--- config.mk ---
export PLATFORM = ihp-sg13g2
export DESIGN_NAME = result_drain_reader
export DESIGN_NICKNAME = d
export VERILOG_FILES = /design/src/rtl/result_drain_reader_pkg.sv /design/src/rtl/result_drain_reader_prefetch_buf.sv /design/src/rtl/result_drain_reader.sv
export SDC_FILE = /design/constraint.sdc
export NUM_CORES = 2
export LEC_CHECK = 0
export BUFFER_PORTS_ARGS = -buffer_cell sg13g2_buf_2
export CAP_MARGIN = 5
export CORE_MARGIN = 22
export CORE_UTILIZATION = 58
export CTS_BUF_LIST = sg13g2_buf_8
export DETAILED_ROUTE_END_ITERATION = 6
export PLACE_DENSITY_LB_ADDON = 0.1
export SLEW_MARGIN = 10
export SYNTH_ARGS = -nofsm -noshare
export SYNTH_HDL_FRONTEND = slang
export SYNTH_HIERARCHICAL = 1
export SYNTH_SLANG_ARGS = --single-unit
--- constraint.sdc ---
create_clock -name clk -period 1.45 [get_ports clk]
set_input_delay 0.145 -clock clk [delete_from_list [all_inputs] [get_ports clk]]
set_output_delay 0.145 -clock clk [all_outputs]
set_load 0.05 [all_outputs]
--- src/rtl/result_drain_reader_pkg.sv ---
// Shared definitions for the results-SRAM drain reader.
//   - drain_state_t : FSM state encoding (IDLE, FETCH, FLUSH, FIN)
//   - PREFETCH_ENTRIES : fixed depth of the prefetch buffer
//   - lane_width()  : output lane width; DATA_BW when RESULT_CLIP_EN is
//                     defined, otherwise the raw partial-sum width
//   - sat_max()/sat_min() : signed saturation bounds for a given width
// Optional feature macro: RESULT_CLIP_EN
package result_drain_reader_pkg;

    typedef enum logic [1:0] {
        ST_IDLE,
        ST_FETCH,
        ST_FLUSH,
        ST_FIN
    } drain_state_t;

    localparam int unsigned PREFETCH_ENTRIES = 2;

    function automatic int unsigned lane_width(input int unsigned psum_bw,
                                               input int unsigned data_bw);
`ifdef RESULT_CLIP_EN
        lane_width = data_bw;
`else
        lane_width = psum_bw;
`endif
    endfunction

    function automatic int sat_max(input int unsigned bw);
        sat_max = (1 << (bw - 1)) - 1;
    endfunction

    function automatic int sat_min(input int unsigned bw);
        sat_min = -(1 << (bw - 1));
    endfunction

endpackage

--- src/rtl/result_drain_reader_prefetch_buf.sv ---
// Two-entry FIFO holding {row, last} between the SRAM read port and the
// output stream.
// Ports:
//   clk, rst      : clock, synchronous active-high reset
//   push          : write push_row/push_last this cycle
//   pop           : remove head entry this cycle
//   head_row/last : current head entry (zero after reset)
//   count         : number of valid entries (0..2)
module result_prefetch_buf #(
    parameter int unsigned ROW_W = 384
) (
    input  logic             clk,
    input  logic             rst,
    input  logic             push,
    input  logic [ROW_W-1:0] push_row,
    input  logic             push_last,
    input  logic             pop,
    output logic [ROW_W-1:0] head_row,
    output logic             head_last,
    output logic [1:0]       count
);

    logic [ROW_W-1:0] row_q0;
    logic [ROW_W-1:0] row_q1;
    logic [1:0]       last_q;
    logic             wr_ptr;
    logic             rd_ptr;
    logic             do_push;
    logic             do_pop;

    assign do_pop  = pop && (count != 2'd0);
    // A full buffer may still accept a row when the head leaves the same cycle.
    assign do_push = push && ((count != 2'd2) || do_pop);

    assign head_row  = rd_ptr ? row_q1 : row_q0;
    assign head_last = last_q[rd_ptr];

    always_ff @(posedge clk) begin
        if (rst) begin
            row_q0 <= '0;
            row_q1 <= '0;
            last_q <= '0;
            wr_ptr <= 1'b0;
            rd_ptr <= 1'b0;
            count  <= 2'd0;
        end else begin
            if (do_push) begin
                if (wr_ptr) row_q1 <= push_row;
                else        row_q0 <= push_row;
                last_q[wr_ptr] <= push_last;
                wr_ptr <= ~wr_ptr;
            end
            if (do_pop) begin
                rd_ptr <= ~rd_ptr;
            end
            case ({do_push, do_pop})
                2'b10:   count <= count + 2'd1;
                2'b01:   count <= count - 2'd1;
                default: count <= count;
            endcase
        end
    end

endmodule

--- src/rtl/result_drain_reader.sv ---
// Drains result rows from the results SRAM and streams them out over a
// valid/ready interface, one row per beat, bubble-free while m_ready holds.
// Ports:
//   clk, rst         : clock, synchronous active-high reset
//   start            : begin a drain (ignored while busy)
//   base_addr        : first row address, sampled on accepted start
//   num_rows         : rows to drain (0..2^ADDRESSSIZE)
//   sram_re/sram_addr: read strobe/address; sram_rdata valid one cycle later
//   m_valid/m_ready  : output handshake; m_data lane 0 in LSBs
//   m_last           : final beat of the drain
//   busy             : drain in progress (including the FIN cycle)
//   done             : one-cycle pulse after the last beat is accepted
// Optional feature macro: RESULT_CLIP_EN (signed-saturate lanes to DATA_BW)
module result_drain_reader
    import result_drain_reader_pkg::*;
#(
    parameter int unsigned ADDRESSSIZE    = 10,
    parameter int unsigned MATRIX_SIZE    = 16,
    parameter int unsigned PARTIAL_SUM_BW = 24,
    parameter int unsigned DATA_BW        = 8,
    parameter int unsigned PREFETCH_DEPTH = PREFETCH_ENTRIES
) (
    input  logic                                   clk,
    input  logic                                   rst,
    input  logic                                   start,
    input  logic [ADDRESSSIZE-1:0]                 base_addr,
    input  logic [ADDRESSSIZE:0]                   num_rows,
    output logic                                   sram_re,
    output logic [ADDRESSSIZE-1:0]                 sram_addr,
    input  logic [PARTIAL_SUM_BW*MATRIX_SIZE-1:0]  sram_rdata,
    output logic                                   m_valid,
    input  logic                                   m_ready,
    output logic [MATRIX_SIZE*lane_width(PARTIAL_SUM_BW, DATA_BW)-1:0] m_data,
    output logic                                   m_last,
    output logic                                   busy,
    output logic                                   done
);

    localparam int unsigned ROW_W = PARTIAL_SUM_BW * MATRIX_SIZE;

    drain_state_t           state;
    logic [ADDRESSSIZE:0]   reads_left;
    logic                   in_flight;
    logic                   in_flight_last;
    logic [1:0]             occupancy;
    logic [ROW_W-1:0]       head_row;
    logic                   head_last;
    logic                   pop;
    logic [2:0]             committed;
    logic                   last_read;

    assign m_valid = (occupancy != 2'd0);
    assign m_last  = head_last;
    assign pop     = m_valid && m_ready;

    // Rows held plus the row on its way back; a slot freed by this cycle's
    // pop counts as room, which keeps the stream bubble-free.
    assign committed = 3'(occupancy) + 3'(in_flight);
    assign sram_re   = (state == ST_FETCH) && (reads_left != '0) &&
                       (committed < (3'(PREFETCH_DEPTH) + 3'(pop)));
    assign last_read = (reads_left == (ADDRESSSIZE + 1)'(1));

    result_prefetch_buf #(
        .ROW_W (ROW_W)
    ) u_buf (
        .clk       (clk),
        .rst       (rst),
        .push      (in_flight),
        .push_row  (sram_rdata),
        .push_last (in_flight_last),
        .pop       (pop),
        .head_row  (head_row),
        .head_last (head_last),
        .count     (occupancy)
    );

    always_ff @(posedge clk) begin
        if (rst) begin
            state          <= ST_IDLE;
            sram_addr      <= '0;
            reads_left     <= '0;
            in_flight      <= 1'b0;
            in_flight_last <= 1'b0;
            busy           <= 1'b0;
            done           <= 1'b0;
        end else begin
            in_flight      <= sram_re;
            in_flight_last <= sram_re && last_read;
            done           <= 1'b0;

            if (sram_re) begin
                sram_addr  <= sram_addr + ADDRESSSIZE'(1);
                reads_left <= reads_left - (ADDRESSSIZE + 1)'(1);
            end

            case (state)
                ST_IDLE: begin
                    if (start) begin
                        sram_addr  <= base_addr;
                        reads_left <= num_rows;
                        busy       <= 1'b1;
                        if (num_rows == '0) begin
                            state <= ST_FIN;
                            done  <= 1'b1;
                        end else begin
                            state <= ST_FETCH;
                        end
                    end
                end
                ST_FETCH: begin
                    if (sram_re && last_read) state <= ST_FLUSH;
                end
                ST_FLUSH: begin
                    if (pop && head_last) begin
                        state <= ST_FIN;
                        done  <= 1'b1;
                    end
                end
                ST_FIN: begin
                    state <= ST_IDLE;
                    busy  <= 1'b0;
                end
                default: state <= ST_IDLE;
            endcase
        end
    end

`ifdef RESULT_CLIP_EN
    localparam logic signed [PARTIAL_SUM_BW-1:0] LANE_MAX = PARTIAL_SUM_BW'(sat_max(DATA_BW));
    localparam logic signed [PARTIAL_SUM_BW-1:0] LANE_MIN = PARTIAL_SUM_BW'(sat_min(DATA_BW));

    for (genvar i = 0; i < MATRIX_SIZE; i++) begin : g_clip
        logic signed [PARTIAL_SUM_BW-1:0] lane;
        assign lane = head_row[i*PARTIAL_SUM_BW +: PARTIAL_SUM_BW];
        assign m_data[i*DATA_BW +: DATA_BW] =
            (lane > LANE_MAX) ? LANE_MAX[DATA_BW-1:0] :
            (lane < LANE_MIN) ? LANE_MIN[DATA_BW-1:0] :
                                lane[DATA_BW-1:0];
    end
`else
    assign m_data = head_row;
`endif

endmodule

# After elaboration in Yosys (flattened, before gate mapping)
# Cells that the tools add are included.
[classes] addsub=6 n_lt_le_gt_ge=4 n_eq_ne=10 n_mux=24 n_bitwise=2 reduce_logical=19
[op_table] operator="$mux W384" count=1
[op_table] operator="$mux W11" count=3
[op_table] operator="$mux W10" count=3
[op_table] operator="$eq A11 B1 Y1 const B" count=1
[op_table] operator="$logic_not A11 Y1" count=1
[op_table] operator="$reduce_bool A11 Y1" count=1
[op_table] operator="$sub A11 B1 Y11 const B" count=1
[op_table] operator="$add A10 B1 Y10 const B" count=1
[op_table] operator="$logic_and A1 B1 Y1" count=8
[op_table] operator="$mux W2" count=4
[op_table] operator="$pmux W2 S4" count=1
[op_table] operator="$mux W1" count=7
[op_table] operator="$eq A2 B2 Y1 const B" count=3
[op_table] operator="$ne A2 B2 Y1 const B" count=3
[op_table] operator="$reduce_and A2 Y1" count=3
[op_table] operator="$reduce_bool A2 Y1" count=3
[op_table] operator="$eq A2 B1 Y1 const B" count=2
[op_table] operator="$lt A1 B2 Y1 const B" count=2
[op_table] operator="$pmux W1 S2" count=2
[op_table] operator="$pmux W2 S2" count=1
[op_table] operator="$add A2 B1 Y3" count=1
[op_table] operator="$add A2 B1 Y3 const A" count=1
[op_table] operator="$lt A3 B3 Y1" count=1
[op_table] operator="$reduce_and A3 Y1" count=1
[op_table] operator="9 further kinds" count=10
[word_totals] regBits=801 input_bits=409 out_inout_bits=399 wordCells=78

# Longest topological paths before layout
[logic_depth] word_depth=8 ltp_mapped=9 mapped_depth_nobuf=6

# Modules after synthesis
# The synthesis kept the hierarchy.
[by_module_without_submodules] module="result_prefetch_buf" instances=1 cells_each=3374 area_per_inst_um2=75294.0 seq_area_each_um2=37917.3
[by_module_without_submodules] module="result_drain_reader" instances=1 cells_each=184 area_per_inst_um2=2801.4 seq_area_each_um2=1322.7

# Worst setup path after synthesis
# Ideal clock, no wire load.
[synth_path] path_type="register to register" from="reg u_buf.count[0]" to="reg u_buf.row_q1[100]" setup_ns=0.122 arrival_ns=1.245 required_time_ns=1.328 path_slack_ns=0.083 path_stages_with_launch=10 n_path_buf=4 period_less_slack_ns=1.367 cell_sequence="dfrbpq_1 > or2_2 > and2_1 > buf_8 > nor2_2 > a21o_2 > buf_16 > buf_16 > buf_16 > mux2_1"
[synth_between] elab_chain_len=6 elab_cells_between_ends=7 classes_between="eq/ne: 1; reduce/logical: 6"
[synth_lines] item="from (decl)" line_no="result_drain_reader_prefetch_buf.sv:20" text="output logic [1:0] count"
[synth_lines] item="from (signal assigned)" line_no="result_drain_reader_prefetch_buf.sv:57" text="2'b10: count <= count + 2'd1;"
[synth_lines] item="from (signal assigned)" line_no="result_drain_reader_prefetch_buf.sv:58" text="2'b01: count <= count - 2'd1;"
[synth_lines] item="from (signal assigned)" line_no="result_drain_reader_prefetch_buf.sv:59" text="default: count <= count;"
[synth_lines] item="$reduce_bool A2 Y1" line_no="result_drain_reader.sv:52" text="assign m_valid = (occupancy != 2'd0);"
[synth_lines] item="named net m_valid" line_no="result_drain_reader.sv:31" text="output logic m_valid,"
[synth_lines] item="$logic_and A1 B1 Y1" line_no="result_drain_reader.sv:54" text="assign pop = m_valid && m_ready;"
[synth_lines] item="named net pop" line_no="result_drain_reader.sv:48" text="logic pop;"
[synth_lines] item="$logic_and A1 B1 Y1" line_no="result_drain_reader_prefetch_buf.sv:31" text="assign do_pop = pop && (count != 2'd0);"
[synth_lines] item="$logic_or A1 B1 Y1" line_no="result_drain_reader_prefetch_buf.sv:33" text="assign do_push = push && ((count != 2'd2) || do_pop);"
[synth_lines] item="$logic_and A1 B1 Y1" line_no="result_drain_reader_prefetch_buf.sv:33"
[synth_lines] item="$reduce_and A2 Y1 (no line)"
[synth_lines] item="to (signal assigned)" line_no="result_drain_reader_prefetch_buf.sv:48" text="if (wr_ptr) row_q1 <= push_row;"
[synth_lines] item="to (decl)" line_no="result_drain_reader_prefetch_buf.sv:24" text="logic [ROW_W-1:0] row_q1;"
# The timed path passes the listed nets, and every way through them passes these cells.
# A chain may end at the register's enable or synchronous reset.

# Final worst setup path
[layout_path] from="reg u_buf.rd_ptr" to="out m_data[238]"
[layout_between] elab_chain_len=1
[layout_lines] item="from (decl)" line_no="result_drain_reader_prefetch_buf.sv:27" text="logic rd_ptr;"
[layout_lines] item="from (signal assigned)" line_no="result_drain_reader_prefetch_buf.sv:54" text="rd_ptr <= ~rd_ptr;"
[layout_lines] item="$mux W384" line_no="result_drain_reader_prefetch_buf.sv:35" text="assign head_row = rd_ptr ? row_q1 : row_q0;"
[layout_lines] item="to (decl)" line_no="result_drain_reader.sv:33" text="output logic [MATRIX_SIZE*lane_width(PARTIAL_SUM_BW, DATA_BW)-1:0] m_data,"
# Every way passes these cells.

==> flow_summary.html <==
<table>
<tr><th>Metric</th><th>Value</th></tr>
<tr><th colspan="2">Yosys</th></tr>
<tr><td>Average footprint of a synthesized cell</td><td>around 22 um^2</td></tr>
<tr><td>Cell count after synthesis</td><td>3558</td></tr>
<tr><td>Sequential cell area fraction in the yosys report</td><td>0.502</td></tr>
<tr><td>Multiplexer share of the synthesized area</td><td>0.269</td></tr>
<tr><td>Xor/xnor share of the synthesized area</td><td>0.00242</td></tr>
<tr><td>Number of library cell types mapped by synthesis</td><td>35</td></tr>
<tr><td>Cell type with the highest aggregate area in the netlist</td><td>sg13g2_dfrbpq_1</td></tr>
<tr><td>Area fraction of the dominant cell type after synthesis</td><td>0.502</td></tr>
<tr><td>Synthesized-area fraction occupied by and/or/nand/nor cells</td><td>0.144</td></tr>
<tr><td>Yosys warns</td><td>4</td></tr>
<tr><td>Largest family of logic cells by synthesized area</td><td>multiplexers</td></tr>
<tr><td>Post-synth design cell area</td><td>78100 um^2</td></tr>
<tr><td>Compound-cell area share of the yosys netlist</td><td>0.00760</td></tr>
<tr><td>Dominant cells by area after synthesis</td><td>sg13g2_dfrbpq_1 50%, sg13g2_mux2_1 27%, sg13g2_nor2b_1 14%</td></tr>
<tr><td>Flip-flop and latch count after synthesis</td><td>around 800</td></tr>
<tr><th colspan="2">Run status</th></tr>
<tr><td>Outcome</td><td>finished, violations left</td></tr>
<tr><td>Violated checks</td><td>fanout limit</td></tr>
<tr><th colspan="2">Global routing</th></tr>
<tr><td>Global routing usage summed across all routing layers</td><td>0.134</td></tr>
<tr><td>Pin count of the biggest net entering global routing</td><td>17</td></tr>
<tr><td>Number of global-route vias before repair</td><td>33600</td></tr>
<tr><td>Gr ovfl total</td><td>0</td></tr>
<tr><td>Number of antenna violations at the first check in global routing</td><td>0</td></tr>
<tr><td>First-pass GRT wire length</td><td>262000 um</td></tr>
<tr><th colspan="2">Clocking</th></tr>
<tr><td>Clock root buffer</td><td>sg13g2_buf_8</td></tr>
<tr><td>TritonCTS clock tree</td><td>built</td></tr>
<tr><td>Insertion delay to the later sink of the worst-skew pair</td><td>0.39 ns</td></tr>
<tr><td>Buffers from clock root to sink, at most</td><td>3</td></tr>
<tr><td>Total clock buffers created by CTS</td><td>118</td></tr>
<tr><td>Clock sinks</td><td>roughly 800</td></tr>
<tr><td>Worst-path clk slew</td><td>0.03 ns</td></tr>
<tr><td>H-tree Lvls</td><td>4</td></tr>
<tr><th colspan="2">Layout</th></tr>
<tr><td>Final net count</td><td>6299</td></tr>
<tr><td>Final std cells w/o fill</td><td>5901</td></tr>
<tr><td>Fraction of final layout cells with drive strength greater than 1</td><td>0.226</td></tr>
<tr><td>Layout overhead on the synthesized area</td><td>34.9%</td></tr>
<tr><td>Ant. Diodes</td><td>0</td></tr>
<tr><td>Commonest non-fill, non-tap cell in the layout</td><td>sg13g2_nor2b_1</td></tr>
<tr><td>Most frequent cells in the layout</td><td>1163 x sg13g2_nor2b_1, 1026 x sg13g2_mux2_1, 801 x sg13g2_tiehi, 793 x sg13g2_dfrbpq_1, 523 x sg13g2_buf_2</td></tr>
<tr><th colspan="2">Die</th></tr>
<tr><td>Initial core utilization</td><td>0.587</td></tr>
<tr><td>Tap cell count</td><td>0</td></tr>
<tr><td>Die span in y</td><td>411 um</td></tr>
<tr><td>Width of the chip</td><td>a little over 400 um</td></tr>
<tr><td>Std-Cell Core Area</td><td>133000 um^2</td></tr>
<tr><td>Row count</td><td>96</td></tr>
<tr><td>Top-level port count</td><td>808</td></tr>
<tr><td>Area enclosed by the die boundary</td><td>169000 um^2</td></tr>
<tr><th colspan="2">Power and ir drop</th></tr>
<tr><td>Clock share of power</td><td>0.245</td></tr>
<tr><td>Total power divided by cell area</td><td>470 nW/um^2</td></tr>
<tr><td>Pint</td><td>40.6 mW</td></tr>
<tr><td>Switching power</td><td>8.95 mW</td></tr>
<tr><td>Switching share of power</td><td>0.181</td></tr>
<tr><td>Sequential share of power</td><td>0.626</td></tr>
<tr><td>Total leakage power</td><td>2770 nW</td></tr>
<tr><td>Worst ir drop on vdd</td><td>7.97 mV</td></tr>
<tr><td>Fraction of power consumed by combinational cells</td><td>0.128</td></tr>
<tr><th colspan="2">STA</th></tr>
<tr><td>Final slew viol count</td><td>0</td></tr>
<tr><td>Final number of setup-violating endpoints</td><td>0</td></tr>
<tr><td>Pins over their fanout limit</td><td>1</td></tr>
<tr><td>Share of the cycle needed by the critical path after routing</td><td>0.988</td></tr>
<tr><td>Final Critical Period</td><td>1.43 ns</td></tr>
<tr><td>Worst slew margin relative to its limit</td><td>0.877</td></tr>
<tr><td>Post-route worst setup slack</td><td>0.0170 ns</td></tr>
<tr><td>Worst slack on hold paths</td><td>0.0616 ns</td></tr>
<tr><td>Slew at the pin closest to its max-slew limit</td><td>around 0.31 ns</td></tr>
<tr><td>Setup repair after global routing missed its margin</td><td>yes</td></tr>
<tr><td>Fin. Hold Viols</td><td>0</td></tr>
<tr><td>Setup Skew</td><td>between 0.009 and 0.01 ns</td></tr>
<tr><td>Top achievable clock speed</td><td>698 MHz</td></tr>
<tr><th colspan="2">Placed design</th></tr>
<tr><td>Number of instances in the placed design</td><td>5386</td></tr>
<tr><td>Final HPWL from detailed placement</td><td>between 100000 and 150000 um</td></tr>
<tr><td>Worst Setup Slack post-DPL</td><td>-0.365 ns</td></tr>
<tr><td>IO Port Bufs</td><td>between 800 and 900</td></tr>
<tr><td>Global placer's final weighted congestion</td><td>0.623</td></tr>
<tr><th colspan="2">Routing</th></tr>
<tr><td>Mean number of vias per cell</td><td>5.53</td></tr>
<tr><td>Violation count after the first detailed-route iteration</td><td>2194</td></tr>
<tr><td>Routed wire length per instance</td><td>32.0 um</td></tr>
<tr><td>Total length of routed wires</td><td>189000 um</td></tr>
<tr><td>Residual antenna-violating net count after detailed routing</td><td>0</td></tr>
<tr><td>Highest layer used for signal routing</td><td>Metal5</td></tr>
<tr><td>Wire length on Metal4</td><td>9300 um</td></tr>
<tr><td>Metal2 Wirelength</td><td>102000 um</td></tr>
<tr><td>Metal3 routed wirelength</td><td>77300 um</td></tr>
<tr><td>Routed via count</td><td>32600</td></tr>
<tr><td>Residual DRC count</td><td>0</td></tr>
<tr><td>Detailed-routing iteration count for the pre-antenna-repair pass</td><td>5</td></tr>
<tr><th colspan="2">Run</th></tr>
<tr><td>Number of max-capacitance violations reported</td><td>0</td></tr>
<tr><th colspan="2">Hold path</th></tr>
<tr><td>Classification of the worst-slack hold path</td><td>input port to flop</td></tr>
<tr><th colspan="2">Worst setup path</th></tr>
<tr><td>Kind of start point of the critical path</td><td>flop</td></tr>
<tr><td>Worst endpoint required time</td><td>1.31 ns</td></tr>
<tr><td>Largest fanout on the critical path</td><td>8</td></tr>
<tr><td>WS Path Type</td><td>flop to output pin</td></tr>
<tr><td>CP arrival</td><td>1.29 ns</td></tr>
<tr><td>CP endpoint kind</td><td>output pin</td></tr>
</table>
## synthesized netlist by cell type
cell and count:
sg13g2_nor2_2 1, sg13g2_or4_1 1, sg13g2_dfrbpq_1 801, sg13g2_buf_1 66
sg13g2_or2_2 1, sg13g2_nor4_1 7, sg13g2_nand3_1 8, sg13g2_a21o_1 2
sg13g2_nor4_2 1, sg13g2_inv_1 13, sg13g2_nor2_1 15, sg13g2_tiehi 2
sg13g2_nand2b_1 5, sg13g2_buf_2 97, sg13g2_a21oi_2 1, sg13g2_xnor2_1 7
sg13g2_a221oi_1 4, sg13g2_buf_8 16, sg13g2_nor3_1 11, sg13g2_and3_1 1
sg13g2_or2_1 2, sg13g2_xor2_1 6, sg13g2_nand2_1 11, sg13g2_buf_4 8
sg13g2_a21oi_1 23, sg13g2_and4_1 1, sg13g2_nor2b_1 1163, sg13g2_o21ai_1 30
sg13g2_nand4_1 4, sg13g2_a21o_2 1, sg13g2_mux2_1 1157, sg13g2_and2_1 4
sg13g2_buf_16 86, sg13g2_or3_1 1, sg13g2_nand3b_1 1
## layer usage
metal | GRT usage | vias up
Metal5 | 0 | -
Metal4 | 0.00771 | 6
Metal3 | 0.204 | 928
Metal2 | 0.338 | 15200
Metal1 | - | 16500
## state kept, by name, summed over array words and instances (netlist names), 2 cells and up
register and cells:
u_buf/row_q0 384, u_buf/count 2, reads_left 11, u_buf/row_q1 384, state 2, sram_addr 10, u_buf/last_q 2
## power by group through the flow
stage	logic, mW	clock network, mW	registers [mW]
global placement	4.96	0	31.3
floorplan	3.73	0	31.3
finish	6.35	12.2	31.0
detailed placement	4.98	0	31.3
global route	6.69	13.0	31.0
CTS	5.85	12.2	31.0
## logic make-up (layout without fill, tap and decap cells)
logic type      Yosys count  in the layout
compound gates           61             61
buf+inv                 286           1830
xor+xnor                 13             13
other cells               2            801
simple gates           1238           1238
flops                   801            801
mux                    1157           1157
## layout make-up
type                            instances  area, um^2
Multi-Input combinational cell       2469       33300
Clock buffer                          129        3040
Tie cell                              801        5810
Fill cell                            4737       27700
Inverter                               13        72.6
Sequential cell                       801       39300
Clock inverter                          2        23.6
Timing Repair Buffer                 1686       23900
## worst max-delay path, cell delays in order (launching register included)
cell	delay (ns)
sg13g2_dfrbpq_2	0.23
sg13g2_buf_8	0.11
sg13g2_buf_16	0.09
sg13g2_buf_16	0.09
sg13g2_buf_16	0.07
sg13g2_mux2_1	0.18
sg13g2_buf_4	0.13
## metrics by stage
stage | setup TNS (ns) | util | cell area [um^2] | power [mW]
6_report | 0 | 0.792 | 105000 | 49.5
4_1_cts | -5.89 | 0.766 | 102000 | 49.1
5_1_grt | -21.39 | 0.792 | 105000 | 50.8
2_1_floorplan | 0 | - | 83900 | 35.0
3_5_place_dp | -50.30 | 0.679 | 90400 | 36.3
3_3_place_gp | 0 | 0.679 | 90400 | 36.3
## repair_timing
item / 4_1_cts / 5_1_grt
endpoints found under the hold margin: 585 / 56
setup endpoints to repair: 558 / 664
pin swaps: 4 / 3
gates resized for setup: 559 / 332
setup buffers: 5 / 29
hold buffers: 312 / 39
## worst paths after layout
| check | slack (ns) | depth (start not counted) | endpoint | startpoint |
|---|---|---|---|---|
| setup / recovery | 0.02 | 6 | m_data[238] | u_buf/rd_ptr |
| hold / removal | 0.06 | 3 | u_buf/row_q1[257] | sram_rdata[257] |
| setup reg to reg | 0.06 | 9 | u_buf/row_q1[204] | u_buf/count[1] |
| hold reg to reg | 0.35 | 2 | busy | busy |
Power figures use the tool's default switching activity.
